`config.mk`:
```
export PLATFORM = ihp-sg13g2
export DESIGN_NAME = load_store_unit_flat
export DESIGN_NICKNAME = d
export VERILOG_FILES = /design/src/rtl/load_store_unit_pkg.sv /design/src/rtl/load_store_unit_if.sv /design/src/rtl/lsu_align.sv /design/src/rtl/load_store_unit.sv /design/src/flat_wrapper.sv
export SDC_FILE = /design/constraint.sdc
export NUM_CORES = 1
export LEC_CHECK = 0
export ABC_AREA = 0
export ABC_CLOCK_PERIOD_IN_PS = 3400
export BUFFER_PORTS_ARGS = -buffer_cell sg13g2_buf_4
export CAP_MARGIN = 20
export CELL_PAD_IN_SITES_DETAIL_PLACEMENT = 0
export CELL_PAD_IN_SITES_GLOBAL_PLACEMENT = 2
export CORE_UTILIZATION = 34
export CTS_CLUSTER_DIAMETER = 80
export DETAILED_ROUTE_END_ITERATION = 8
export HOLD_SLACK_MARGIN = 0.05
export PLACE_DENSITY_LB_ADDON = 0.1
export SETUP_SLACK_MARGIN = 0.3
export SLEW_MARGIN = 5
export SYNTH_ARGS = -nofsm -noshare
export SYNTH_HDL_FRONTEND = slang
export SYNTH_SLANG_ARGS = --single-unit
```
`constraint.sdc`:
```
create_clock -name clk -period 3.4 [get_ports clk]
set_input_delay 0.34 -clock clk [delete_from_list [all_inputs] [get_ports clk]]
set_output_delay 0.34 -clock clk [all_outputs]
set_load 0.1 [all_outputs]
```
`src/rtl/load_store_unit_pkg.sv`:
```
// Shared types for the load/store unit: FSM states, access sizes, byte-mask constants
// and small helpers used by both the control FSM and the alignment datapath.
package lsu_types;

    typedef enum logic [1:0] {
        ST_IDLE   = 2'd0,
        ST_ACCESS = 2'd1,
        ST_DONE   = 2'd2
    } lsu_state_t;

    typedef enum logic [1:0] {
        SIZE_BYTE   = 2'b00,
        SIZE_HALF   = 2'b01,
        SIZE_WORD   = 2'b10,
        SIZE_DOUBLE = 2'b11
    } access_size_t;

    localparam logic [7:0] BE_MASK_BYTE   = 8'h01;
    localparam logic [7:0] BE_MASK_HALF   = 8'h03;
    localparam logic [7:0] BE_MASK_WORD   = 8'h0F;
    localparam logic [7:0] BE_MASK_DOUBLE = 8'hFF;

    // A 32-bit bus has no doubleword access; those codes collapse to a word.
    function automatic access_size_t eff_size(input logic [2:0] funct3, input logic wide_bus);
        access_size_t s;
        s = access_size_t'(funct3[1:0]);
        if (!wide_bus && s == SIZE_DOUBLE) s = SIZE_WORD;
        return s;
    endfunction

    function automatic logic [7:0] size_mask(input access_size_t s);
        case (s)
            SIZE_BYTE: return BE_MASK_BYTE;
            SIZE_HALF: return BE_MASK_HALF;
            SIZE_WORD: return BE_MASK_WORD;
            default:   return BE_MASK_DOUBLE;
        endcase
    endfunction

    function automatic logic is_misaligned(input access_size_t s, input logic [2:0] offset);
        case (s)
            SIZE_BYTE: return 1'b0;
            SIZE_HALF: return offset[0];
            SIZE_WORD: return |offset[1:0];
            default:   return |offset;
        endcase
    endfunction

endpackage

```
`src/rtl/load_store_unit_if.sv`:
```
// Pipeline-side request/response bus and memory-side bus of the load/store unit.
// The misalign flag exists only when LSU_MISALIGN_TRAP_EN is defined.
interface lsu_req_if #(
    parameter int DATA_WIDTH = 32,
    parameter int ADDR_WIDTH = 32
);
    logic                  req_valid;
    logic                  req_read;
    logic                  req_write;
    logic [2:0]            req_funct3;
    logic [ADDR_WIDTH-1:0] req_addr;
    logic [DATA_WIDTH-1:0] req_wdata;
    logic                  req_ready;
    logic                  stall;
    logic                  resp_valid;
    logic [DATA_WIDTH-1:0] resp_rdata;
`ifdef LSU_MISALIGN_TRAP_EN
    logic                  misalign;
`endif

    modport master (
        output req_valid, req_read, req_write, req_funct3, req_addr, req_wdata,
        input  req_ready, stall, resp_valid, resp_rdata
`ifdef LSU_MISALIGN_TRAP_EN
        , input misalign
`endif
    );

    modport slave (
        input  req_valid, req_read, req_write, req_funct3, req_addr, req_wdata,
        output req_ready, stall, resp_valid, resp_rdata
`ifdef LSU_MISALIGN_TRAP_EN
        , output misalign
`endif
    );
endinterface

interface lsu_mem_if #(
    parameter int DATA_WIDTH = 32,
    parameter int ADDR_WIDTH = 32
);
    logic                    mem_read;
    logic                    mem_write;
    logic [ADDR_WIDTH-1:0]   mem_address;
    logic [DATA_WIDTH-1:0]   mem_wdata;
    logic [DATA_WIDTH/8-1:0] mem_byte_enable;
    logic [DATA_WIDTH-1:0]   mem_rdata;
    logic                    mem_resp;

    modport master (
        output mem_read, mem_write, mem_address, mem_wdata, mem_byte_enable,
        input  mem_rdata, mem_resp
    );

    modport slave (
        input  mem_read, mem_write, mem_address, mem_wdata, mem_byte_enable,
        output mem_rdata, mem_resp
    );
endinterface

```
`src/rtl/lsu_align.sv`:
```
// Combinational alignment datapath: byte enables, store-data lane shift and
// load-data shift plus sign/zero extension.
module lsu_align
    import lsu_types::*;
#(
    parameter int DATA_WIDTH = 32,
    localparam int BE_W  = DATA_WIDTH / 8,
    localparam int OFF_W = $clog2(BE_W)
) (
    input  logic [2:0]            funct3,
    input  logic [OFF_W-1:0]      offset,
    input  logic [DATA_WIDTH-1:0] store_data,
    input  logic [DATA_WIDTH-1:0] load_data,
    output logic [BE_W-1:0]       byte_enable,
    output logic [DATA_WIDTH-1:0] store_shifted,
    output logic [DATA_WIDTH-1:0] load_extended
);
    access_size_t          size;
    logic [5:0]            shamt;
    logic [DATA_WIDTH-1:0] load_shifted;
    logic [DATA_WIDTH-1:0] keep_mask;
    logic                  sign_bit;

    assign size  = eff_size(funct3, DATA_WIDTH == 64);
    assign shamt = 6'({offset, 3'b000});

    // Enables that run past the top lane are simply dropped (misaligned access).
    assign byte_enable   = BE_W'(size_mask(size)) << offset;
    assign store_shifted = store_data << shamt;
    assign load_shifted  = load_data >> shamt;

    always_comb begin
        keep_mask = '1;
        sign_bit  = load_shifted[DATA_WIDTH-1];
        case (size)
            SIZE_BYTE: begin
                keep_mask = DATA_WIDTH'(8'hFF);
                sign_bit  = load_shifted[7];
            end
            SIZE_HALF: begin
                keep_mask = DATA_WIDTH'(16'hFFFF);
                sign_bit  = load_shifted[15];
            end
            SIZE_WORD: begin
                keep_mask = DATA_WIDTH'(32'hFFFF_FFFF);
                sign_bit  = load_shifted[31];
            end
            default: ;
        endcase
    end

    assign load_extended = (load_shifted & keep_mask) |
                           ((sign_bit && !funct3[2]) ? ~keep_mask : '0);

endmodule

```
`src/rtl/load_store_unit.sv`:
```
// Load/store unit: accepts one memory op at a time and sequences it onto the memory bus.
// Define LSU_MISALIGN_TRAP_EN to trap misaligned ops instead of issuing them.
//
// state     | meaning
// ST_IDLE   | ready for a new op
// ST_ACCESS | strobes held on the memory bus, waiting for mem_resp
// ST_DONE   | one-cycle completion pulse on resp_valid
module load_store_unit
    import lsu_types::*;
#(
    parameter int DATA_WIDTH = 32,
    parameter int ADDR_WIDTH = 32
) (
    input  logic       clk,
    input  logic       rst,
    lsu_req_if.slave   req_bus,
    lsu_mem_if.master  mem_bus
);
    localparam int BE_W  = DATA_WIDTH / 8;
    localparam int OFF_W = $clog2(BE_W);

    lsu_state_t            state, state_next;
    logic                  accept;
    logic                  trap;
    logic                  op_read_q;
    logic [2:0]            funct3_q;
    logic [ADDR_WIDTH-1:0] addr_q;
    logic [DATA_WIDTH-1:0] wdata_q;
    logic [DATA_WIDTH-1:0] rdata_q;
    logic [BE_W-1:0]       be_calc;
    logic [DATA_WIDTH-1:0] wdata_shifted;
    logic [DATA_WIDTH-1:0] load_ext;

    assign accept = (state == ST_IDLE) && req_bus.req_valid &&
                    (req_bus.req_read || req_bus.req_write);

`ifdef LSU_MISALIGN_TRAP_EN
    logic misalign_q;

    assign trap = is_misaligned(eff_size(req_bus.req_funct3, DATA_WIDTH == 64),
                                3'(req_bus.req_addr[OFF_W-1:0]));
    assign req_bus.misalign = (state == ST_DONE) && misalign_q;

    always_ff @(posedge clk) begin
        if (rst)         misalign_q <= 1'b0;
        else if (accept) misalign_q <= trap;
    end
`else
    assign trap = 1'b0;
`endif

    always_ff @(posedge clk) begin
        if (rst) state <= ST_IDLE;
        else     state <= state_next;
    end

    always_comb begin
        state_next = state;
        case (state)
            ST_IDLE:   if (accept) state_next = trap ? ST_DONE : ST_ACCESS;
            ST_ACCESS: if (mem_bus.mem_resp) state_next = ST_DONE;
            ST_DONE:   state_next = ST_IDLE;
            default:   state_next = ST_IDLE;
        endcase
    end

    // Request fields are frozen at accept so the bus stays stable through ACCESS.
    always_ff @(posedge clk) begin
        if (rst) begin
            op_read_q <= 1'b0;
            funct3_q  <= 3'b000;
            addr_q    <= '0;
            wdata_q   <= '0;
            rdata_q   <= '0;
        end else begin
            if (accept) begin
                op_read_q <= req_bus.req_read;
                funct3_q  <= req_bus.req_funct3;
                addr_q    <= req_bus.req_addr;
                wdata_q   <= req_bus.req_wdata;
                rdata_q   <= '0;
            end
            if (state == ST_ACCESS && mem_bus.mem_resp)
                rdata_q <= op_read_q ? load_ext : '0;
        end
    end

    lsu_align #(.DATA_WIDTH(DATA_WIDTH)) u_align (
        .funct3        (funct3_q),
        .offset        (addr_q[OFF_W-1:0]),
        .store_data    (wdata_q),
        .load_data     (mem_bus.mem_rdata),
        .byte_enable   (be_calc),
        .store_shifted (wdata_shifted),
        .load_extended (load_ext)
    );

    assign req_bus.req_ready  = (state == ST_IDLE);
    assign req_bus.stall      = accept || (state == ST_ACCESS);
    assign req_bus.resp_valid = (state == ST_DONE);
    assign req_bus.resp_rdata = rdata_q;

    assign mem_bus.mem_read        = (state == ST_ACCESS) && op_read_q;
    assign mem_bus.mem_write       = (state == ST_ACCESS) && !op_read_q;
    assign mem_bus.mem_address     = {addr_q[ADDR_WIDTH-1:OFF_W], {OFF_W{1'b0}}};
    assign mem_bus.mem_wdata       = wdata_shifted;
    assign mem_bus.mem_byte_enable = (state == ST_ACCESS) ? be_calc : '0;

endmodule

```
`src/flat_wrapper.sv`:
```
// flat-port wrapper written by rule: the top's interface ports become plain ports
module load_store_unit_flat import lsu_types::*;
#(
    parameter int DATA_WIDTH = 32,
    parameter int ADDR_WIDTH = 32
)
  (clk, rst, req_bus_req_valid, req_bus_req_read, req_bus_req_write, req_bus_req_funct3, req_bus_req_addr, req_bus_req_wdata, req_bus_req_ready, req_bus_stall, req_bus_resp_valid, req_bus_resp_rdata, mem_bus_mem_read, mem_bus_mem_write, mem_bus_mem_address, mem_bus_mem_wdata, mem_bus_mem_byte_enable, mem_bus_mem_rdata, mem_bus_mem_resp);
  lsu_req_if #(.DATA_WIDTH(DATA_WIDTH), .ADDR_WIDTH(ADDR_WIDTH)) req_bus_i ();
  lsu_mem_if #(.DATA_WIDTH(DATA_WIDTH), .ADDR_WIDTH(ADDR_WIDTH)) mem_bus_i ();
  input  logic clk;
  input  logic rst;
  input wire logic [$bits(req_bus_i.req_valid)-1:0] req_bus_req_valid;
  input wire logic [$bits(req_bus_i.req_read)-1:0] req_bus_req_read;
  input wire logic [$bits(req_bus_i.req_write)-1:0] req_bus_req_write;
  input wire logic [$bits(req_bus_i.req_funct3)-1:0] req_bus_req_funct3;
  input wire logic [$bits(req_bus_i.req_addr)-1:0] req_bus_req_addr;
  input wire logic [$bits(req_bus_i.req_wdata)-1:0] req_bus_req_wdata;
  output wire logic [$bits(req_bus_i.req_ready)-1:0] req_bus_req_ready;
  output wire logic [$bits(req_bus_i.stall)-1:0] req_bus_stall;
  output wire logic [$bits(req_bus_i.resp_valid)-1:0] req_bus_resp_valid;
  output wire logic [$bits(req_bus_i.resp_rdata)-1:0] req_bus_resp_rdata;
  output wire logic [$bits(mem_bus_i.mem_read)-1:0] mem_bus_mem_read;
  output wire logic [$bits(mem_bus_i.mem_write)-1:0] mem_bus_mem_write;
  output wire logic [$bits(mem_bus_i.mem_address)-1:0] mem_bus_mem_address;
  output wire logic [$bits(mem_bus_i.mem_wdata)-1:0] mem_bus_mem_wdata;
  output wire logic [$bits(mem_bus_i.mem_byte_enable)-1:0] mem_bus_mem_byte_enable;
  input wire logic [$bits(mem_bus_i.mem_rdata)-1:0] mem_bus_mem_rdata;
  input wire logic [$bits(mem_bus_i.mem_resp)-1:0] mem_bus_mem_resp;
  assign req_bus_i.req_valid = req_bus_req_valid;
  assign req_bus_i.req_read = req_bus_req_read;
  assign req_bus_i.req_write = req_bus_req_write;
  assign req_bus_i.req_funct3 = req_bus_req_funct3;
  assign req_bus_i.req_addr = req_bus_req_addr;
  assign req_bus_i.req_wdata = req_bus_req_wdata;
  assign req_bus_req_ready = req_bus_i.req_ready;
  assign req_bus_stall = req_bus_i.stall;
  assign req_bus_resp_valid = req_bus_i.resp_valid;
  assign req_bus_resp_rdata = req_bus_i.resp_rdata;
  assign mem_bus_mem_read = mem_bus_i.mem_read;
  assign mem_bus_mem_write = mem_bus_i.mem_write;
  assign mem_bus_mem_address = mem_bus_i.mem_address;
  assign mem_bus_mem_wdata = mem_bus_i.mem_wdata;
  assign mem_bus_mem_byte_enable = mem_bus_i.mem_byte_enable;
  assign mem_bus_i.mem_rdata = mem_bus_mem_rdata;
  assign mem_bus_i.mem_resp = mem_bus_mem_resp;
  load_store_unit #(.DATA_WIDTH(DATA_WIDTH), .ADDR_WIDTH(ADDR_WIDTH)) u_core (.clk(clk), .rst(rst), .req_bus(req_bus_i), .mem_bus(mem_bus_i));
endmodule
```
==> results of run 1 <==
-- metal layers --
metal	up-vias	GRT usage (%)	part of all wire, %
Metal3	64	15.1	49
Metal2	2522	19.6	50
Metal4	0	0	1.2
Metal1	2941	-	-
Metal5	-	0	0
-- state kept, by name (all words and copies together), names as in the netlist --
signal and cells:
u_core.op_read_q 1, u_core.addr_q 32, u_core.req_bus.resp_rdata 32, u_core.funct3_q 3
u_core.state 2, u_core.wdata_q 32
-- through the flow --
stage / total power [W] / hold slack [ps] / area, sq um
final: 0.00335 / 183 / 14600
after global routing: 0.00346 / 155 / 14600
after CTS: 0.00338 / 157 / 14600
after detailed placement: 0.00230 / 292 / 13800
after global placement: 0.00229 / 289 / 13800
after floorplan: 0.00211 / 276 / 11000
-- layout make-up --
type	count	area (sq um)
timing repair buffer	283	3560
fill	1770	14900
clock buffer	17	749
inverter	2	10.9
sequential	102	5000
multi-input combinational	501	4450
tie	104	755
clock inverter	10	54.4
-- logic make-up (layout without fill, tap and decap cells) --
| family | after synthesis | after routing | share of synthesized area, % |
|---|---|---|---|
| and+or+nand+nor | 292 | 292 | 22.0 |
| muxes | 17 | 17 | 3.00 |
| other | 2 | 104 | 0.141 |
| AOI/OAI and AO/OA | 192 | 192 | 18.2 |
| buffers and inverters | 97 | 312 | 8.11 |
| DFF | 102 | 102 | 48.5 |
-- how the worst max path moves through the flow --
stage                     slack [ps]                         endpoint                           from
after floorplan                 1320       mem_bus_mem_byte_enable[2]  u_core.addr_q[1]$_SDFFE_PP0P_
after global placement          1600  u_core.wdata_q[28]$_SDFFE_PP0P_               req_bus_req_read
after detailed placement        1540  u_core.wdata_q[28]$_SDFFE_PP0P_               req_bus_req_read
after CTS                       1320            mem_bus_mem_wdata[14]  u_core.addr_q[0]$_SDFFE_PP0P_
after global routing            1190            mem_bus_mem_wdata[14]  u_core.addr_q[0]$_SDFFE_PP0P_
final                           1360            mem_bus_mem_wdata[14]  u_core.addr_q[0]$_SDFFE_PP0P_
-- where the power goes --
part | internal, W | switching [W]
Combinational | 0.000185 | 0.000383
Sequential | 0.00169 | 0.0000260
Clock | 0.000713 | 0.000358
Total | 0.00258 | 0.000767
-- worst max-delay path: stages (launching register included) --
cell	delay, ps
dfrbpq_1	240
buf_1	170
inv_1	190
buf_1	210
buf_1	190
nand2_1	90
a21oi_1	110
buf_4	190
-- cell usage in the layout, fill, tap and decap left out, types with 8 or more instances in the layout --
cell type  synthesis  final
a21oi_1          118    118
a221oi_1          17     17
a22oi_1           22     22
and2_1            11     11
buf_1             78     76
buf_16             2     16
buf_4              3    207
dfrbpq_1         102    102
inv_1              2     12
mux2_1            17     17
nand2_1          211    211
nand3b_1           8      8
nor2_1            24     24
nor2b_1           18     18
o21ai_1           35     35
tiehi              1    102
==> results by group, run 1 <==
Timing
  – Setup Viol. Count Final: 0
  – Final hold vios: 0
  – Minimum clock period: 2040 ps
  – Max_slew headroom: 80.7%
  – RSZ-0062 raised after global routing: no
  – Worst slew pin tran: 485 ps
  – Max Fclk: 0.491 GHz
  – Final slew viol count: 0
  – Sum Neg Setup Slack: 0 ps
  – Clock Skew: 3.02 ps
  – Fin crit share: 59.9%
  – PnR worst setup slack: 1360 ps
  – Max-fanout violation count: 1

Route
  – Avg Vias per Cell: 5.42
  – Routed Antenna Nets: 0
  – DRT Metal2 WL: 14.1 mm
  – Average wire per standard cell: 27.7 microns
  – Pre-antenna DRT Iters: 4
  – WL final: 28.2 mm
  – Vias post-DR: 5527
  – Initial DRC Count: 196
  – Metal4 routed WL: 342 microns
  – Routed wl Metal3: 13.8 mm
  – DRC: 0

Power and ir drop
  – Pwr/cell area: 230 nW/um^2
  – Leakage: 1020 nW
  – VDD IR-drop max: 14.9 mV

Floorplanning
  – Core Area: 29500 sq um
  – Die X: 209 microns
  – Tap Cells: 0
  – Core Rows: 45
  – Die area: 43700 sq um
  – Ports: 210
  – Die Height: 209 microns
  – Initial Utilization: 34.9%

Yosys
  – Post-synth cell types: 26
  – Top FF cell, synth: dfrbpq_1
  – Cell with the most instances after synthesis: nand2_1
  – Synth warn: 1
  – Top post-synthesis cells by area: dfrbpq_1 (49%), nand2_1 (15%), a21oi_1 (10%), buf_1 (5.5%), o21ai_1 (3.1%)
  – Cells after Synth: 702
  – Commonest cells in the netlist: nand2_1 (211), a21oi_1 (118), dfrbpq_1 (102), buf_1 (78), o21ai_1 (35)
  – Largest area contributor in the netlist: dfrbpq_1
  – Synthesized area per cell: 14.7 sq um
  – Mapped cell area: 10300 sq um
  – Synthesized flop and latch total: 102
  – Post-synthesis sequential area ratio: 48.5%
  – Top cell type's share of synthesized area: 48.5%

GRT
  – Vias in the first global route: 5973
  – Gr usage total: 8.58%
  – Initial antenna violation count: 0
  – Largest net degree at the start of global routing: 17
  – First-pass GRT wire length: 42.4 mm
  – Grt ovf: 0

Worst hold path
  – Worst hold path class: in2reg
  – Hold path endpoint: u_core.req_bus.resp_rdata[0]$_SDFFE_PP0P_
  – Worst hold path depth: 2
  – Worst Min Path Start: rst

Placement
  – GPL Wtd Cong: 0.595
  – IO Port Bufs: 207
  – Placed insts: 992
  – Final HPWL DP: 23.8 mm
  – Setup WS pre-CTS: 1540 ps

Finish
  – Non-Filler Instances: 1019
  – Layout overhead on the synthesized area: 41.5%
  – Final #Nets: 1116
  – Share of cells above drive strength 1: 22.3%
  – Ant diodes: 0
  – Final design utilization: 49.4%

Clocking
  – CTS tree: done
  – Post-CTS Setup Repair Bufs: 0
  – Clock transition at path regs: 30 ps
  – Clock Sinks: 102
  – CTS Buffer Depth: 2
  – H-tree Lvls: 4
  – Cts repair resizes: 0
  – Inserted Clock Buffers: 17
  – CTS Root Buffer Type: buf_8
  – Worst skew pair latency: 300 ps
  – Hold_buf cts: 0

Critical path
  – Reg-to-Reg End: u_core.req_bus.resp_rdata[28]$_SDFFE_PP0P_
  – Reg2Reg Launch Point: u_core.addr_q[1]$_SDFFE_PP0P_
  – Flop-to-flop setup slack: 1680 ps
  – Crit path kind: reg2out
  – Register-to-Register Path Depth: 8
  – CP required: 3060 ps
  – Kind of end point of the critical path: output port
  – CP Launch Type: flop
  – Crit-path max FO: 8
  – WP data arrival: 1700 ps

Run status
  – Status: complete, but fails checks
  – Failing checks: fanout limit

Flow run
  – MaxCap Viol Count: 0
Power figures use the tool's default switching activity.
==> inputs of run 2 (changes only) <==
- ABC_CLOCK_PERIOD_IN_PS: 3400 -> 1600
- CORE_UTILIZATION: 34 -> 29
- clock period: 3.4 -> 1.6 ns (I/O delays scaled with it)
==> run 2 against run 1 <==
Effect of this change:
- the run still ends with fanout limit unresolved
- non-clock buffer count grew 110
- via count up 6.1%
- cell count is 11% higher
- worst hold slack got worse by 120 ps
- cell area is 16% higher
- sequential power increased by 110%
- register-to-register slack got worse by 1400 ps
- largest power group unchanged
==> results by group, run 2 (synthesized netlist as in run 1, its figures left out) <==
Timing
  – Clock Skew: 4.77 ps
  – Max-fanout violation count: 1
  – Minimum clock period: 1320 ps
  – Max Fclk: 0.756 GHz
  – Final slew viol count: 0
  – Fin crit share: 82.7%
  – Max_slew headroom: 90.6%
  – Worst slew pin tran: 237 ps
  – Final hold vios: 0
  – Setup Viol. Count Final: 0
  – PnR worst setup slack: 277 ps
  – RSZ-0062 raised after global routing: yes

Power and ir drop
  – Pwr/cell area: 441 nW/um^2
  – NetSw: 0.00173 W
  – Clk pwr share: 30.9%
  – Sw frac: 23.1%
  – Seq pwr share: 48.7%
  – Leakage: 1260 nW
  – P_int: 0.00575 W
  – VDD IR-drop max: 12.1 mV
  – Combinational share of power: 20.4%

Route
  – Initial DRC Count: 215
  – WL final: 30.4 mm
  – Vias post-DR: 5865
  – Routed Antenna Nets: 0
  – DRC: 0
  – Pre-antenna DRT Iters: 4
  – Average wire per standard cell: 26.9 microns
  – Avg Vias per Cell: 5.19

Floorplanning
  – Core Rows: 49
  – Ports: 210
  – Die area: 49900 sq um
  – Core Area: 34800 sq um
  – Die Height: 223 microns
  – Initial Utilization: 29.6%
  – Die X: 223 microns
  – Tap Cells: 0

Finish
  – Commonest non-fill, non-tap cell in the layout: nand2_1
  – Multi-input gate area: 4620 sq um
  – Fillers: 2048
  – Ant diodes: 0
  – Non-Filler Instances: 1129
  – Sequential Area: 5000 sq um
  – Layout overhead on the synthesized area: 64.8%
  – Share of cells above drive strength 1: 27.5%
  – Commonest cells after routing, fill and taps aside: nand2_1 (203), buf_4 (181), a21oi_1 (103)
  – Final #Nets: 1226

Critical path
  – Reg2Reg Launch Point: u_core.addr_q[0]$_SDFFE_PP0P_
  – Flop-to-flop setup slack: 290 ps
  – Kind of end point of the critical path: output port
  – Crit-path max FO: 5
  – Setup crit start: u_core.addr_q[1]$_SDFFE_PP0P_
  – WP data arrival: 1160 ps
  – CP Launch Type: flop
  – Setup crit end: mem_bus_mem_wdata[30]
  – Reg-to-Reg End: u_core.req_bus.resp_rdata[24]$_SDFFE_PP0P_
  – CP required: 1440 ps
  – Crit path kind: reg2out
  – Register-to-Register Path Depth: 9

Flow run
  – MaxCap Viol Count: 0

GRT
  – Gr usage total: 8.07%
  – First-pass GRT wire length: 45.8 mm
  – Largest net degree at the start of global routing: 17
  – Grt ovf: 0
  – Initial antenna violation count: 0
  – Vias in the first global route: 6395

Clocking
  – Clock Sinks: 102
  – CTS Buffer Depth: 2
  – CTS Root Buffer Type: buf_8
  – CTS tree: done
  – Worst skew pair latency: 300 ps
  – H-tree Lvls: 4
  – Clock transition at path regs: 30 ps
  – Inserted Clock Buffers: 17

Worst hold path
  – Worst hold path class: in2reg

Run status
  – Status: complete, but fails checks
  – Failing checks: fanout limit

Placement
  – IO Port Bufs: 207
  – Final HPWL DP: 24.6 mm
  – Setup WS pre-CTS: 239 ps
  – Placed insts: 1010
  – GPL Wtd Cong: 0.555
## run 2: cell count changes in the layout (fill, tap and decap cells not counted), moves of 4 or more
cell | before | now
a21oi_2 | 0 | 15
nor2b_2 | 1 | 9
nand2_1 | 211 | 203
buf_4 | 207 | 181
a21oi_1 | 118 | 103
dlygate4sd3_1 | 0 | 68
buf_16 | 16 | 20
nor2b_1 | 18 | 10
buf_8 | 1 | 50
nand2_2 | 0 | 8
buf_2 | 0 | 13
## run 2: power groups by stage
| stage | clock [W] | combinational, W | sequential [W] |
|---|---|---|---|
| after detailed placement | 0 | 0.00125 | 0.00367 |
| after floorplan | 0 | 0.000874 | 0.00365 |
| after global placement | 0 | 0.00125 | 0.00367 |
| final | 0.00231 | 0.00153 | 0.00364 |
| after CTS | 0.00238 | 0.00148 | 0.00364 |
| after global routing | 0.00248 | 0.00163 | 0.00365 |
## run 2: per-layer routing
layer	track usage (%)	wire length, microns	up-vias
Metal2	19.3	16000	2656
Metal4	0.0609	395	0
Metal1	-	-	3153
Metal5	0	0	-
Metal3	13.5	13900	56
## run 2: worst min-delay path by stage
stage                                                       to                             from  depth (start not counted)  slack [ps]
finish                           u_core.op_read_q$_SDFFE_PP0P_                 req_bus_req_read                          3          60
global route        u_core.req_bus.resp_rdata[29]$_SDFFE_PP0P_            mem_bus_mem_rdata[29]                          3          50
detailed placement               u_core.addr_q[3]$_SDFFE_PP0P_    u_core.addr_q[3]$_SDFFE_PP0P_                          2         290
floorplan                         u_core.state[1]$_SDFFE_PP0P_                 mem_bus_mem_resp                          2         250
global placement               u_core.wdata_q[18]$_SDFFE_PP0P_  u_core.wdata_q[18]$_SDFFE_PP0P_                          2         290
CTS                              u_core.op_read_q$_SDFFE_PP0P_                 req_bus_req_read                          3          50
## run 2: metrics by stage
| stage | total power, W | cell area [sq um] | setup TNS, ps | hold slack, ps | util, % |
|---|---|---|---|---|---|
| 2_1_floorplan | 0.00453 | 11400 | -36.2 | 254 | - |
| 6_report | 0.00748 | 17000 | 0 | 62.1 | 48.8 |
| 4_1_cts | 0.00749 | 16600 | 0 | 50.9 | 47.8 |
| 3_5_place_dp | 0.00492 | 14000 | 0 | 294 | 40.3 |
| 5_1_grt | 0.00775 | 17000 | 0 | 51.1 | 48.8 |
| 3_3_place_gp | 0.00492 | 14000 | 0 | 289 | 40.3 |
## run 2: cell type report
type                       instances  area share [%]
inverter                           2           0.139
clock buffer                      17            4.42
tie                              104            4.45
sequential                       102            29.5
timing repair buffer             393            33.9
multi-input combinational        501            27.2
clock inverter                    10           0.321
## run 2: critical path, cell delays in order (launching register included)
cell and delay, ps:
dfrbpq_2 210, buf_8 90, buf_8 80, buf_8 80, mux2_1 150, nand2_1 40
o21ai_1 90, buf_8 140
## run 2: what timing repair did
| item | 4_1_cts | 5_1_grt |
|---|---|---|
| hold buffers | 68 | 0 |
| pin swaps | 9 | 14 |
| setup endpoints to repair | 36 | 76 |
| resized for setup | 85 | 43 |
| endpoints found under the hold margin | 68 | 0 |
| setup buffers | 12 | 12 |
==> inputs of run 3 (changes only) <==
- ABC_CLOCK_PERIOD_IN_PS: 1600 -> 1200
- clock period: 1.6 -> 1.2 ns (I/O delays scaled with it)
==> run 3 against run 2 <==
Effect of this change:
- the flow finishes with violations (fanout limit, setup timing)
- register-to-register slack worse by 430 ps
- cell area up 18%
- worst hold slack worse by 39 ps
- critical path type is now reg2reg
- first-iteration DRC count up 33%
- largest cell class unchanged
- highest routed layer unchanged
- clock power up 37%
- via count up 6.3%
==> results by group, run 3 (synthesized netlist as in run 1, its figures left out) <==
Placement
  – GPL Wtd Cong: 0.583
  – Placed insts: 1027
  – Setup WS pre-CTS: -0.257 ps
  – Final HPWL DP: 25.3 mm
  – IO Port Bufs: 207

Critical path
  – Reg-to-Reg End: u_core.req_bus.resp_rdata[30]$_SDFFE_PP0P_
  – Reg2Reg Launch Point: u_core.addr_q[1]$_SDFFE_PP0P_
  – WP data arrival: 1500 ps
  – Worst stage delay on the critical path: 190 ps
  – CP Launch Type: flop
  – Crit path kind: reg2reg
  – Crit path max-delay cell type: dfrbpq_2
  – CP delay by family, top: buffers and inverters
  – Register-to-Register Path Depth: 9
  – Worst-path cell chain: buf_2 -> buf_2 -> mux2_1 -> nand3_1 -> nand3_1 -> o21ai_1 -> buf_8 -> buf_8 -> a221oi_1
  – CP required: 1370 ps
  – Flop-to-flop setup slack: -140 ps
  – Buffers and inverters on the worst path: 4
  – Kind of end point of the critical path: flop
  – Crit-path max FO: 8

GRT
  – Vias in the first global route: 6562
  – First-pass GRT wire length: 49.0 mm
  – Initial antenna violation count: 0
  – Largest net degree at the start of global routing: 17
  – Grt ovf: 0
  – Gr usage total: 8.65%

Power and ir drop
  – VDD IR-drop max: 11.0 mV
  – Pwr/cell area: 537 nW/um^2
  – Leakage: 1150 nW
  – Total design power: 0.0107 W

Finish
  – Commonest non-fill, non-tap cell in the layout: buf_4
  – Ant diodes: 0
  – Commonest cells after routing, fill and taps aside: buf_4 (171), nand2_2 (125), tiehi (102)
  – Final #Nets: 1277
  – Share of cells above drive strength 1: 48.4%
  – Fillers: 1868
  – Non-Filler Instances: 1185
  – Layout overhead on the synthesized area: 94.0%

Floorplanning
  – Core Rows: 49
  – Die X: 223 microns
  – Die Height: 223 microns
  – Initial Utilization: 29.6%
  – Die area: 49900 sq um
  – Core Area: 34800 sq um
  – Ports: 210
  – Tap Cells: 0

Clocking
  – CTS tree: done
  – CTS Root Buffer Type: buf_8
  – Hold_buf cts: 73
  – Inserted Clock Buffers: 17
  – Clock transition at path regs: 30 ps
  – CTS Buffer Depth: 2
  – Clock Sinks: 102
  – H-tree Lvls: 4
  – Worst skew pair latency: 300 ps

Timing
  – Final slew viol count: 0
  – RSZ-0062 raised after global routing: yes
  – Clock Skew: 5.11 ps
  – Max Fclk: 0.749 GHz
  – Worst slew pin tran: 273 ps
  – Max_slew headroom: 89.1%
  – Max-fanout violation count: 1
  – Fin crit share: 111%
  – Hold WS: 23.5 ps
  – Setup Viol. Count Final: 58
  – Final hold vios: 0
  – Minimum clock period: 1340 ps
  – PnR worst setup slack: -136 ps

Worst hold path
  – Hold path endpoint: u_core.state[1]$_SDFFE_PP0P_
  – Worst hold path class: in2reg
  – Worst Min Path Start: mem_bus_mem_resp
  – Worst hold path depth: 3

Flow run
  – MaxCap Viol Count: 0

Route
  – Vias post-DR: 6234
  – Avg Vias per Cell: 5.26
  – Routed Antenna Nets: 0
  – Average wire per standard cell: 28.1 microns
  – DRC: 0
  – WL final: 33.4 mm
  – Pre-antenna DRT Iters: 4
  – Initial DRC Count: 287

Run status
  – Status: complete, but fails checks
  – Failing checks: fanout limit, setup timing
run 3: power breakdown:
group	internal (W)	total (W)	switching, W
sequential	0.00478	0.00487	0.0000895
combinational	0.00133	0.00269	0.00136
clock	0.00207	0.00316	0.00109
total	0.00818	0.0107	0.00254
run 3: how the worst max path moves through the flow:
stage	start	endpoint	slack, ps	cells past startpoint
floorplan	u_core.addr_q[1]$_SDFFE_PP0P_	mem_bus_mem_byte_enable[2]	-400	6
global placement	req_bus_req_read	u_core.req_bus.resp_rdata[31]$_SDFFE_PP0P_	-4	6
detailed placement	u_core.addr_q[0]$_SDFFE_PP0P_	u_core.req_bus.resp_rdata[11]$_SDFFE_PP0P_	-0.3	7
CTS	u_core.addr_q[1]$_SDFFE_PP0P_	mem_bus_mem_wdata[18]	-140	7
global route	u_core.addr_q[0]$_SDFFE_PP0P_	mem_bus_mem_wdata[23]	-240	7
finish	u_core.addr_q[1]$_SDFFE_PP0P_	u_core.req_bus.resp_rdata[30]$_SDFFE_PP0P_	-140	9
run 3: routing by layer:
layer | vias up | GRT usage [%] | wire (microns)
Metal5 | - | 0 | 0
Metal2 | 2872 | 22.0 | 18700
Metal1 | 3273 | - | -
Metal3 | 89 | 13.4 | 14100
Metal4 | 0 | 0.0957 | 558
run 3: repair_timing:
item,CTS,global route
gates resized for setup,365,76
setup buffers,38,15
hold endpoints to repair,74,1
pin swaps,115,66
setup endpoints to repair,142,142
run 3: cell type report:
cell class / instances / area (sq um) / area share (%)
clock inverter: 10 / 54.4 / 0.273
sequential: 102 / 5010 / 25.1
multi-input combinational: 501 / 5460 / 27.3
clock buffer: 22 / 786 / 3.93
tie: 104 / 755 / 3.78
timing repair buffer: 444 / 7890 / 39.5
inverter: 2 / 23.6 / 0.118
run 3: worst min-delay path, stage by stage:
cell     delay [ps]
buf_4            70
nand2_1          60
nor2_1           40
run 3: per-stage QoR:
stage                     utilization (%)  TNS [ps]  cell area (sq um)
after floorplan                         -     -4840              11500
after CTS                            55.8     -3260              19400
after detailed placement             41.4    -0.257              14400
final                                57.4     -5180              20000
after global routing                 57.4     -9850              20000
after global placement               41.4     -3.91              14400
